## src/rtl/alu_pkg.sv

```systemverilog
// Shared ALU definitions: default widths, FSM states, op encoding.
// Imported by the iterative adder, the ALU top and related benches.
package alu_pkg;

    localparam int DEF_WIDTH = 32;
    localparam int DEF_CHUNK = 8;

    localparam logic OP_ADD = 1'b0;
    localparam logic OP_SUB = 1'b1;

    typedef enum logic [1:0] {
        IDLE = 2'd0,
        RUN  = 2'd1,
        FIN  = 2'd2
    } state_t;

endpackage

```

## src/rtl/alu_addsub_iter_if.sv

```systemverilog
// Handshake and result bundle for the iterative adder/subtractor.
// master drives operands and start; slave returns status and flags.
interface alu_addsub_iter_if #(
    parameter int WIDTH = 32
);
    logic             start;
    logic             sub;
    logic [WIDTH-1:0] a;
    logic [WIDTH-1:0] b;
    logic             ready;
    logic             done;
    logic [WIDTH-1:0] s;
    logic             z;
    logic             v;
    logic             n;

    modport master (
        output start, sub, a, b,
        input  ready, done, s, z, v, n
    );

    modport slave (
        input  start, sub, a, b,
        output ready, done, s, z, v, n
    );
endinterface

```

## src/rtl/alu_chunk_add.sv

```systemverilog
// One CHUNK-bit slice adder with carry in and carry out.
// Purely combinational; the parent selects which slice feeds it.
module alu_chunk_add #(
    parameter int CHUNK = 8
) (
    input  logic             cin,
    input  logic [CHUNK-1:0] x,
    input  logic [CHUNK-1:0] y,
    output logic [CHUNK-1:0] sum,
    output logic             cout
);

    assign {cout, sum} = {1'b0, x} + {1'b0, y} + (CHUNK+1)'(cin);

endmodule

```

## src/rtl/alu_addsub_iter.sv

```systemverilog
// Iterative add/sub: one CHUNK slice per clock, Z/V/N flags at the end.
// Results and flags stay registered until the next operation finishes.
module alu_addsub_iter
    import alu_pkg::*;
#(
    parameter int WIDTH = DEF_WIDTH,
    parameter int CHUNK = DEF_CHUNK
) (
    input  logic             clk,
    input  logic             reset,
    alu_addsub_iter_if.slave bus
);

    localparam int NCHUNK = WIDTH / CHUNK;
    localparam int IW     = (NCHUNK > 1) ? $clog2(NCHUNK) : 1;

    state_t state;
    state_t state_nx;

    logic [WIDTH-1:0] opa;
    logic [WIDTH-1:0] opb;
    logic [WIDTH-1:0] shadow;
    logic [WIDTH-1:0] shadow_nx;
    logic             carry;
    logic             zacc;
    logic [IW-1:0]    idx;

    logic [CHUNK-1:0] x;
    logic [CHUNK-1:0] y;
    logic [CHUNK-1:0] r;
    logic             cout;
    logic             last;
    logic             accept;

    logic [WIDTH-1:0] s_q;
    logic             z_q;
    logic             v_q;
    logic             n_q;

    assign x      = opa[idx*CHUNK +: CHUNK];
    assign y      = opb[idx*CHUNK +: CHUNK];
    assign last   = (idx == IW'(NCHUNK - 1));
    assign accept = bus.start && bus.ready;

    alu_chunk_add #(
        .CHUNK (CHUNK)
    ) u_add (
        .cin  (carry),
        .x    (x),
        .y    (y),
        .sum  (r),
        .cout (cout)
    );

    // Shadow sum with the current slice merged in
    always_comb begin
        shadow_nx = shadow;
        shadow_nx[idx*CHUNK +: CHUNK] = r;
    end

    // State register
    always_ff @(posedge clk) begin
        if (reset) state <= IDLE;
        else       state <= state_nx;
    end

    // Next-state: FIN accepts a new start for back-to-back ops
    always_comb begin
        state_nx = state;
        unique case (state)
            IDLE:    if (bus.start) state_nx = RUN;
            RUN:     if (last)      state_nx = FIN;
            FIN:     state_nx = bus.start ? RUN : IDLE;
            default: state_nx = IDLE;
        endcase
    end

    // Handshake outputs decoded from the state
    always_comb begin
        bus.ready = (state != RUN);
        bus.done  = (state == FIN);
    end

    // Operand latch, slice iteration and result/flag registers
    always_ff @(posedge clk) begin
        if (reset) begin
            opa    <= '0;
            opb    <= '0;
            shadow <= '0;
            carry  <= 1'b0;
            zacc   <= 1'b1;
            idx    <= '0;
            s_q    <= '0;
            z_q    <= 1'b0;
            v_q    <= 1'b0;
            n_q    <= 1'b0;
        end else if (accept) begin
            opa   <= bus.a;
            opb   <= bus.b ^ {WIDTH{bus.sub == OP_SUB}};
            carry <= bus.sub;
            idx   <= '0;
            zacc  <= 1'b1;
        end else if (state == RUN) begin
            shadow <= shadow_nx;
            zacc   <= zacc & (r == '0);
            carry  <= cout;
            idx    <= idx + 1'b1;
            if (last) begin
                s_q <= shadow_nx;
                z_q <= zacc & (r == '0);
                n_q <= r[CHUNK-1];
                v_q <= (x[CHUNK-1] == y[CHUNK-1]) &&
                       (r[CHUNK-1] != x[CHUNK-1]);
            end
        end
    end

    assign bus.s = s_q;
    assign bus.z = z_q;
    assign bus.v = v_q;
    assign bus.n = n_q;

endmodule

```

## src/flat_wrapper.sv

```systemverilog
// flat-port wrapper written by rule: the top's interface ports become plain ports
module alu_addsub_iter_flat import alu_pkg::*;
#(
    parameter int WIDTH = DEF_WIDTH,
    parameter int CHUNK = DEF_CHUNK
)
  (clk, reset, bus_start, bus_sub, bus_a, bus_b, bus_ready, bus_done, bus_s, bus_z, bus_v, bus_n);
  alu_addsub_iter_if #(.WIDTH(WIDTH)) bus_i ();
  input  logic clk;
  input  logic reset;
  input wire logic [$bits(bus_i.start)-1:0] bus_start;
  input wire logic [$bits(bus_i.sub)-1:0] bus_sub;
  input wire logic [$bits(bus_i.a)-1:0] bus_a;
  input wire logic [$bits(bus_i.b)-1:0] bus_b;
  output wire logic [$bits(bus_i.ready)-1:0] bus_ready;
  output wire logic [$bits(bus_i.done)-1:0] bus_done;
  output wire logic [$bits(bus_i.s)-1:0] bus_s;
  output wire logic [$bits(bus_i.z)-1:0] bus_z;
  output wire logic [$bits(bus_i.v)-1:0] bus_v;
  output wire logic [$bits(bus_i.n)-1:0] bus_n;
  assign bus_i.start = bus_start;
  assign bus_i.sub = bus_sub;
  assign bus_i.a = bus_a;
  assign bus_i.b = bus_b;
  assign bus_ready = bus_i.ready;
  assign bus_done = bus_i.done;
  assign bus_s = bus_i.s;
  assign bus_z = bus_i.z;
  assign bus_v = bus_i.v;
  assign bus_n = bus_i.n;
  alu_addsub_iter #(.WIDTH(WIDTH), .CHUNK(CHUNK)) u_core (.clk(clk), .reset(reset), .bus(bus_i));
endmodule
```

## config.mk

```make
export PLATFORM = asap7
export DESIGN_NAME = alu_addsub_iter_flat
export DESIGN_NICKNAME = d
export VERILOG_FILES = /design/src/rtl/alu_pkg.sv /design/src/rtl/alu_addsub_iter_if.sv /design/src/rtl/alu_chunk_add.sv /design/src/rtl/alu_addsub_iter.sv /design/src/flat_wrapper.sv
export SDC_FILE = /design/constraint.sdc
export NUM_CORES = 1
export LEC_CHECK = 0
export BUFFER_PORTS_ARGS = -buffer_cell BUFx4_ASAP7_75t_R
export CORE_MARGIN = 1
export CORE_UTILIZATION = 62
export CORNER = TC
export DETAILED_ROUTE_END_ITERATION = 16
export GPL_TIMING_DRIVEN = 0
export PLACE_DENSITY = 0.87
export SLEW_MARGIN = 25
export SYNTH_ARGS = -nofsm -noshare
export SYNTH_HDL_FRONTEND = slang
export SYNTH_SLANG_ARGS = --single-unit
export TNS_END_PERCENT = 20
```

## constraint.sdc

```tcl
# times in ps, capacitances in fF
create_clock -name clk -period 1150 [get_ports clk]
set_input_delay 230 -clock clk [delete_from_list [all_inputs] [get_ports clk]]
set_output_delay 230 -clock clk [all_outputs]
set_load 10 [all_outputs]
```

==> results of run 1 <==
-- registers in the layout (all words and copies together), names as in the netlist --
signal and flops:
u_core.state 2, u_core.opa 32, u_core.shadow 24, u_core.bus.v 1, u_core.idx 2, u_core.bus.n 1
u_core.opb 32, u_core.bus.s 32, u_core.bus.z 1, u_core.carry 1, u_core.zacc 1
-- power breakdown --
| part | leakage, uW | switching, uW | internal (uW) |
|---|---|---|---|
| Sequential | 0.0286 | 4.38 | 142 |
| Combinational | 0.0698 | 32.5 | 32.3 |
| Clock | 0.00929 | 53.7 | 110 |
-- logic make-up after synthesis --
family | Yosys count | synth area share
compound gates | 233 | 0.321
buf+inv | 150 | 0.0905
flops | 129 | 0.394
simple gates | 126 | 0.118
xor+xnor | 41 | 0.0691
fa+ha+maj | 5 | 0.00839
-- final cells by class --
cell class / instances / area share
buffer: 51 / 0.0372
clock buffer: 29 / 0.0529
clock inverter: 2 / 0.00152
inverter: 99 / 0.0381
multi-input combinational: 405 / 0.429
sequential: 129 / 0.327
tap: 90 / 0.0228
timing repair buffer: 102 / 0.0906
-- final timing paths --
kind / endpoint / slack, ps / cells after the start
setup / recovery: u_core.zacc$_SDFFE_PP1P_ / 572 / 16
hold / removal: u_core.bus.s[18]$_SDFFE_PP0P_ / 51 / 1
setup reg to reg: u_core.zacc$_SDFFE_PP1P_ / 572 / 16
hold reg to reg: u_core.bus.s[18]$_SDFFE_PP0P_ / 51 / 1
-- per-stage QoR --
stage | setup WS [ps] | hold WS (ps)
finish | 572 | 50.6
global route | 562 | 53.4
CTS | 583 | 50.2
detailed placement | 579 | 51.9
global placement | 580 | 51.8
floorplan | 622 | 50.0
-- cells in the mapped netlist, types with 7 or more instances --
master    number  area [sq um]
AOI211x1      17          2.97
AO21x1        38          3.32
INVx1         98          4.29
OR3x1          8         0.700
BUFx2         43          3.13
AO211x2       16          3.73
OR2x2         11         0.962
OA211x2       48          5.60
AND3x1         7         0.612
NAND2x1       52          4.55
AND2x2        25          2.19
OAI22x1       26          3.79
XNOR2x2       26          4.17
DFFHQNx1     129          37.6
AO22x1        43          5.64
AOI21x1       27          3.15
XOR2x2        13          2.08
NOR2x1        11         0.962
-- per-layer routing --
| metal | vias up | track usage |
|---|---|---|
| M3 | 360 | 0.238 |
| M2 | 3449 | 0.235 |
| M4 | 74 | 0.0385 |
| M1 | 2590 | - |
| M6 | 0 | 0 |
| M7 | - | 0 |
| M5 | 0 | 0.0379 |
==> results.py, run 1 <==
metrics = {
    "grt": {
        "grt_pass1_vias": 6278,
        "grtUsageTotal": 0.113,
        "grt_max_degree": 17,
        "grt_pass1_wl_um": 3000,
        "overflow": 0,
    },
    "finish": {
        "final_common_cell": "DFFHQNx1",
        "fin_cells": 907,
        "nFillCells": 703,
        "final_layout_size_suffix_gt1_frac": 0.415,
        "regArea_sq_um": 37.6,
        "fin_nets": 875,
        "area_delta_synth_final_pct": 20.2,
        "final_cell_mix": "DFFHQNx1, BUFx4, INVx1",
        "diodes": 0,
        "multiInputGateArea_sq_um": 49.3,
        "finish.instance_area_sq_um": 115,
        "final_core_util": 0.765,
    },
    "setup_path": {
        "critPathMaxStageDelay_ps": 67,
        "cp.buffers_inverters": 5,
        "arrival_ps": 652,
        "crit_family": "buffers and inverters",
        "crit_fanout": 10,
        "slowest_stage": "DFFHQNx1",
        "path_cells": "BUFx12f, BUFx3, BUFx2, NAND2x1, OA211x2, AO21x1, FAx1, INVx1, FAx1, INVx1, OR3x1, AND4x1, OR2x2, XNOR2x2, AND5x1, AO221x1",
        "critPathCaptureType": "flip-flop",
        "worstPathRequired_ps": 1223,
        "r2r_start": "u_core.idx[0]$_SDFFE_PP0P_",
        "path_class": "flip-flop to flip-flop",
        "crit_start": "u_core.idx[0]$_SDFFE_PP0P_",
        "startpoint_type": "flip-flop",
    },
    "floorplanning": {
        "pin_count": 105,
        "core-area_sq_um": 150,
        "die_y_um": 14.4,
        "die_x_um": 14.4,
        "die_area_sq_um": 208,
        "rows": 45,
        "start_util": 0.636,
    },
    "sta": {
        "tns_ps": 0,
        "maxSlewViolCount": 0,
        "grt_setup_unrepaired": "no",
        "fmax_ghz": 1.73,
        "worst_slew_pin_slew_ps": 92.8,
        "hold_viol": 0,
        "max_slew_margin": 0.710,
        "period_share": 0.503,
        "setup_violations": 0,
        "period_minus_slack_ps": 578,
        "fin_skew_ps": 7.65,
    },
    "clocking": {
        "cts_sinks": 129,
        "clk_pin_slew_ps": 15,
        "postCtsResizedCells": 0,
        "clock_latency_ps": 86,
        "numCtsBuffers": 17,
        "cts_buffer_depth": 2,
        "cts_root_buffer": "BUFx4",
        "postCtsSetupRepairBufs": 0,
        "holdBufCountCts": 0,
        "h-tree-depth": 4,
        "cts_tree": "built",
    },
    "routing": {
        "drt-m2-wl_um": 695,
        "wl_m3_um": 956,
        "finalWirelength_um": 1880,
        "drt-initial-drc-count": 138,
        "wl_m4_um": 153,
        "wl_per_cell_um": 2.08,
        "post-route-drc-count": 0,
        "postRouteAntennaNets": 0,
        "routed_via_density": 7.14,
        "vias": 6473,
        "routed.top_layer": "M5",
        "first_pass_iters": 4,
    },
    "placed_design": {
        "io_buffers": 102,
        "place_area_sq_um": 109,
        "dp.cells": 876,
        "dp_hpwl_um": 1480,
        "gp_congestion": 0.591,
    },
    "worst_hold_path": {
        "hp-class": "flip-flop to flip-flop",
        "hp-start": "u_core.shadow[18]$_SDFFE_PP0P_",
    },
    "synth": {
        "yosys_register_bits": 129,
        "ys_async_sr_fraction": 0,
        "synth_fp_nets": 754,
        "synth_seq_area_share": 0.394,
        "synth_ff_type": "DFFHQNx1",
        "synthCells": 684,
        "synth.avg_cell_area_sq_um": 0.140,
        "synthesis.area_sq_um": 95.6,
        "ys_warn_count": 1,
        "synth.distinct_cells": 40,
    },
    "power": {
        "p_leak_uw": 0.108,
        "total_power_uw": 375,
        "vdd_drop_max_mv": 1.51,
        "powerDensity_nw_per_um2": 3270,
    },
    "run": {
        "cap_violations": 0,
    },
    "outcome": {
        "status": "finished clean",
    },
}
No activity file was read; power rests on OpenSTA's default activity.
==> run 2: changes to the inputs <==
--- a/config.mk
+++ b/config.mk
@@ -7,11 +7,11 @@
 export LEC_CHECK = 0
 export BUFFER_PORTS_ARGS = -buffer_cell BUFx4_ASAP7_75t_R
 export CORE_MARGIN = 1
-export CORE_UTILIZATION = 62
+export CORE_UTILIZATION = 58
 export CORNER = TC
 export DETAILED_ROUTE_END_ITERATION = 16
 export GPL_TIMING_DRIVEN = 0
-export PLACE_DENSITY = 0.87
+export PLACE_DENSITY = 0.82
 export SLEW_MARGIN = 25
 export SYNTH_ARGS = -nofsm -noshare
 export SYNTH_HDL_FRONTEND = slang
==> constraint.sdc (replaced) <==
# times in ps, capacitances in fF
create_clock -name clk -period 560 [get_ports clk]
set_input_delay 112 -clock clk [delete_from_list [all_inputs] [get_ports clk]]
set_output_delay 112 -clock clk [all_outputs]
set_load 10 [all_outputs]
==> run 2 against run 1 <==
Compared with the run above: non-clock buffer count fell by 1; via count grew 0.88%; design area increased by 0.37%; critical path type unchanged; largest power group unchanged.
==> results.py, run 2 (same netlist as run 1, synthesis figures left out) <==
metrics = {
    "outcome": {
        "status": "finished clean",
    },
    "setup_path": {
        "critPathCaptureType": "flip-flop",
        "path_class": "flip-flop to flip-flop",
        "arrival_ps": 609,
        "crit_fanout": 19,
        "worstPathRequired_ps": 629,
        "startpoint_type": "flip-flop",
    },
    "clocking": {
        "postCtsResizedCells": 1,
        "cts_buffer_depth": 2,
        "cts_root_buffer": "BUFx4",
        "clock_latency_ps": 85,
        "h-tree-depth": 4,
        "cts_sinks": 129,
        "numCtsBuffers": 17,
        "clk_pin_slew_ps": 15,
        "holdBufCountCts": 0,
        "postCtsSetupRepairBufs": 0,
        "cts_tree": "built",
    },
    "power": {
        "seqPwrFrac": 0.388,
        "p_leak_uw": 0.108,
        "total_switching_power_uw": 193,
        "clockPowerShare": 0.441,
        "powerDensity_nw_per_um2": 6740,
        "p_sw_frac": 0.248,
        "vdd_drop_max_mv": 1.98,
        "total_power_uw": 777,
        "p_int_uw": 584,
        "p_comb_frac": 0.172,
    },
    "run": {
        "cap_violations": 0,
    },
    "grt": {
        "grt_pass1_wl_um": 3080,
        "grtUsageTotal": 0.108,
        "grt_max_degree": 20,
        "grt_pass1_vias": 6288,
        "overflow": 0,
    },
    "floorplanning": {
        "core-area_sq_um": 162,
        "pin_count": 105,
        "die_y_um": 14.8,
        "start_util": 0.589,
        "die_x_um": 14.8,
        "rows": 47,
        "die_area_sq_um": 220,
    },
    "routing": {
        "finalWirelength_um": 1920,
        "post-route-drc-count": 0,
        "routed_via_density": 7.17,
        "wl_per_cell_um": 2.10,
        "vias": 6530,
        "postRouteAntennaNets": 0,
        "first_pass_iters": 4,
        "drt-initial-drc-count": 149,
    },
    "sta": {
        "fmax_ghz": 1.85,
        "hold_viol": 0,
        "setup_violations": 0,
        "worst_slew_pin_slew_ps": 107,
        "period_minus_slack_ps": 540,
        "max_slew_margin": 0.664,
        "maxSlewViolCount": 0,
        "grt_setup_unrepaired": "no",
        "period_share": 0.964,
        "fin_skew_ps": 6.88,
    },
    "finish": {
        "area_delta_synth_final_pct": 20.6,
        "final_common_cell": "DFFHQNx1",
        "final_layout_size_suffix_gt1_frac": 0.416,
        "fin_nets": 874,
        "fin_cells": 911,
        "diodes": 0,
        "final_cell_mix": "DFFHQNx1, BUFx4, INVx1",
    },
    "placed_design": {
        "dp.cells": 880,
        "gp_congestion": 0.598,
        "dp_hpwl_um": 1530,
        "io_buffers": 102,
    },
    "worst_hold_path": {
        "hp-class": "flip-flop to flip-flop",
    },
}
==> run 2: path summary, 6_finish.rpt <==
path / from / end / slack, ps / depth (start not counted)
min: u_core.shadow[16]$_SDFFE_PP0P_ / u_core.bus.s[16]$_SDFFE_PP0P_ / 51 / 1
min reg2reg: u_core.shadow[16]$_SDFFE_PP0P_ / u_core.bus.s[16]$_SDFFE_PP0P_ / 51 / 1
max: u_core.idx[0]$_SDFFE_PP0P_ / u_core.zacc$_SDFFE_PP1P_ / 20 / 15
max reg2reg: u_core.idx[0]$_SDFFE_PP0P_ / u_core.zacc$_SDFFE_PP1P_ / 20 / 15
==> run 2: final cells by class <==
type	instances	area [sq um]
inverter	99	4.39
buffer	50	4.20
clock buffer	27	5.90
tap	94	2.74
multi-input combinational	405	49.3
timing repair buffer	102	10.4
sequential	129	37.6
clock inverter	5	0.714
fill	752	47.1
==> run 2: worst max-delay path, cell delays in order (launching register included) <==
cell and delay [ps]:
DFFHQNx1 68, BUFx12f 30, BUFx3 39, NAND2x1 14
OA211x2 36, AO21x1 31, FAx1 32, INVx2 26
FAx1 36, INVx1 19, OR3x1 30, AND4x1 22
OR2x2 25, XNOR2x2 41, AND5x1 45, AO221x1 26
==> run 2: through the flow <==
step / utilization / TNS, ps / hold WS, ps / area [sq um] / setup slack [ps]
after floorplan: - / 0 / 50.0 / 95.6 / 31.8
after global placement: 0.670 / -21.8 / 51.8 / 109 / -11.8
after detailed placement: 0.670 / -25.2 / 52.2 / 109 / -14.0
after CTS: 0.710 / 0 / 52.0 / 115 / 26.3
after global routing: 0.710 / 0 / 49.7 / 115 / 5.15
final: 0.710 / 0 / 51.3 / 115 / 20.1
==> run 2: per-layer routing <==
metal	vias to the layer above	wire length, um	track usage
M3	410	978	0.226
M5	0	71	0.0376
M6	0	0	0
M2	3455	710	0.227
M7	-	0	0
M1	2591	-	-
M4	74	156	0.0361
==> run 2: power groups by stage <==
stage,clock network (uW),logic (uW),registers [uW]
final,343,133,301
after global routing,355,138,302
after CTS,344,133,302
after detailed placement,0,132,310
after global placement,0,130,309
after floorplan,0,106,308
==> run 3: changes to the inputs <==
--- a/config.mk
+++ b/config.mk
@@ -6,12 +6,14 @@
 export NUM_CORES = 1
 export LEC_CHECK = 0
 export BUFFER_PORTS_ARGS = -buffer_cell BUFx4_ASAP7_75t_R
+export CAP_MARGIN = 30
 export CORE_MARGIN = 1
-export CORE_UTILIZATION = 58
+export CORE_UTILIZATION = 48
 export CORNER = TC
 export DETAILED_ROUTE_END_ITERATION = 16
 export GPL_TIMING_DRIVEN = 0
-export PLACE_DENSITY = 0.82
+export HOLD_SLACK_MARGIN = 5.0
+export PLACE_DENSITY = 0.7
 export SLEW_MARGIN = 25
 export SYNTH_ARGS = -nofsm -noshare
 export SYNTH_HDL_FRONTEND = slang
==> run 3 against run 2 <==
Compared with the run above: power down 1.7%; sequential share of layout area down 0.095 points; non-clock buffer count unchanged; sequential power about the same; register-to-register slack better by 4 ps; largest power group unchanged; design area up 0.29%; largest cell class unchanged.
==> results.py, run 3 (same netlist as run 1, synthesis figures left out) <==
metrics = {
    "placed_design": {
        "io_buffers": 102,
        "dp.cells": 888,
        "gp_congestion": 0.574,
        "dp_hpwl_um": 1560,
    },
    "setup_path": {
        "startpoint_type": "flip-flop",
        "r2r.worst_path.cells": 15,
        "crit_fanout": 19,
        "arrival_ps": 605,
        "worstPathRequired_ps": 629,
        "critPathCaptureType": "flip-flop",
        "path_class": "flip-flop to flip-flop",
    },
    "sta": {
        "worst_slew_pin_slew_ps": 105,
        "period_minus_slack_ps": 536,
        "period_share": 0.957,
        "tns_ps": 0,
        "max_slew_margin": 0.673,
        "fmax_ghz": 1.87,
        "maxSlewViolCount": 0,
        "fin_skew_ps": 5.49,
        "grt_setup_unrepaired": "no",
        "hold_viol": 0,
        "setup_violations": 0,
    },
    "grt": {
        "grt_pass1_wl_um": 3130,
        "overflow": 0,
        "grtUsageTotal": 0.0936,
        "grt_pass1_vias": 6332,
        "grt_max_degree": 20,
    },
    "power": {
        "p_leak_uw": 0.107,
        "total_power_uw": 764,
        "powerDensity_nw_per_um2": 6610,
        "vdd_drop_max_mv": 2.84,
    },
    "clocking": {
        "cts_tree": "built",
        "clock_latency_ps": 84,
        "cts_buffer_depth": 2,
        "clk_pin_slew_ps": 15,
        "cts_sinks": 129,
        "cts_root_buffer": "BUFx4",
        "h-tree-depth": 4,
        "numCtsBuffers": 17,
        "holdBufCountCts": 0,
    },
    "floorplanning": {
        "die_x_um": 16.1,
        "rows": 51,
        "die_y_um": 16.1,
        "core-area_sq_um": 193,
        "die_area_sq_um": 260,
        "pin_count": 105,
        "start_util": 0.494,
    },
    "outcome": {
        "status": "finished clean",
    },
    "finish": {
        "fin_cells": 919,
        "final_cell_mix": "DFFHQNx1, BUFx4, INVx1",
        "area_delta_synth_final_pct": 21.0,
        "final_layout_size_suffix_gt1_frac": 0.416,
        "final_common_cell": "DFFHQNx1",
        "diodes": 0,
        "fin_nets": 874,
    },
    "routing": {
        "vias": 6557,
        "drt-initial-drc-count": 136,
        "postRouteAntennaNets": 0,
        "first_pass_iters": 4,
        "routed_via_density": 7.13,
        "post-route-drc-count": 0,
        "finalWirelength_um": 1970,
        "wl_per_cell_um": 2.14,
    },
    "run": {
        "cap_violations": 0,
    },
    "worst_hold_path": {
        "hp-class": "flip-flop to flip-flop",
        "min_path_cells": 1,
    },
}
-- run 3: cell types whose count changed in the layout (fill, tap and decap cells not counted) --
cell,change
BUFx4f,-1
INVx5,+2
INVx6,-1
BUFx2,-2
BUFx24,-1
CKINVDCx5p33,+2
INVx3,+1
-- run 3: critical path: stages, from the launching register on --
cell and delay (ps):
DFFHQNx1 67, BUFx12f 29, BUFx3 40, NAND2x1 13, OA211x2 35, AO21x1 31, FAx1 31, INVx2 25
FAx1 35, INVx1 19, OR3x1 30, AND4x1 22, OR2x2 25, XNOR2x2 41, AND5x1 45, AO221x1 26
-- run 3: through the flow --
step	hold WS [ps]	setup WS [ps]	utilization	cell area [sq um]
global route	53.0	8.90	0.598	116
global placement	52.0	-15.2	0.564	109
finish	51.5	23.9	0.598	116
floorplan	50.0	31.8	-	95.6
CTS	51.6	24.6	0.598	116
detailed placement	51.8	-17.8	0.564	109
-- run 3: area by class of cell --
| type | instances | area (sq um) |
|---|---|---|
| inverters | 99 | 4.39 |
| clock inverters | 9 | 1.52 |
| repair buffers | 102 | 10.4 |
| clock buffers | 23 | 5.21 |
| multi-input cells | 405 | 49.3 |
| fillers | 987 | 77.7 |
| flip-flops and latches | 129 | 37.6 |
| plain buffers | 50 | 4.20 |
| well taps | 102 | 2.97 |
-- run 3: worst paths after layout --
path | from | to | slack, ps
max reg2reg | u_core.idx[0]$_SDFFE_PP0P_ | u_core.zacc$_SDFFE_PP1P_ | 24
min reg2reg | u_core.opb[22]$_SDFFE_PP0P_ | u_core.opb[22]$_SDFFE_PP0P_ | 52
max | u_core.idx[0]$_SDFFE_PP0P_ | u_core.zacc$_SDFFE_PP1P_ | 24
min | u_core.opb[22]$_SDFFE_PP0P_ | u_core.opb[22]$_SDFFE_PP0P_ | 52
-- run 3: power by group --
part / internal, uW / switching (uW)
combinational: 66.3 / 67.3
sequential: 292 / 8.84
clock: 205 / 124
total: 564 / 200
-- run 3: routing by layer --
layer	part of all wire	vias to the layer above	wire, um	GRT usage
M6	0	0	0	0
M1	-	2591	-	-
M2	0.39	3548	760	0.205
M4	0.071	71	139	0.0241
M3	0.50	347	976	0.192
M5	0.045	0	88	0.0344
M7	0	-	0	0
-- run 3: what timing repair did --
item | in CTS | in global routing
endpoints found under the setup margin | 2 | 0
resized for setup | 1 | 0
setup buffers | 0 | 0
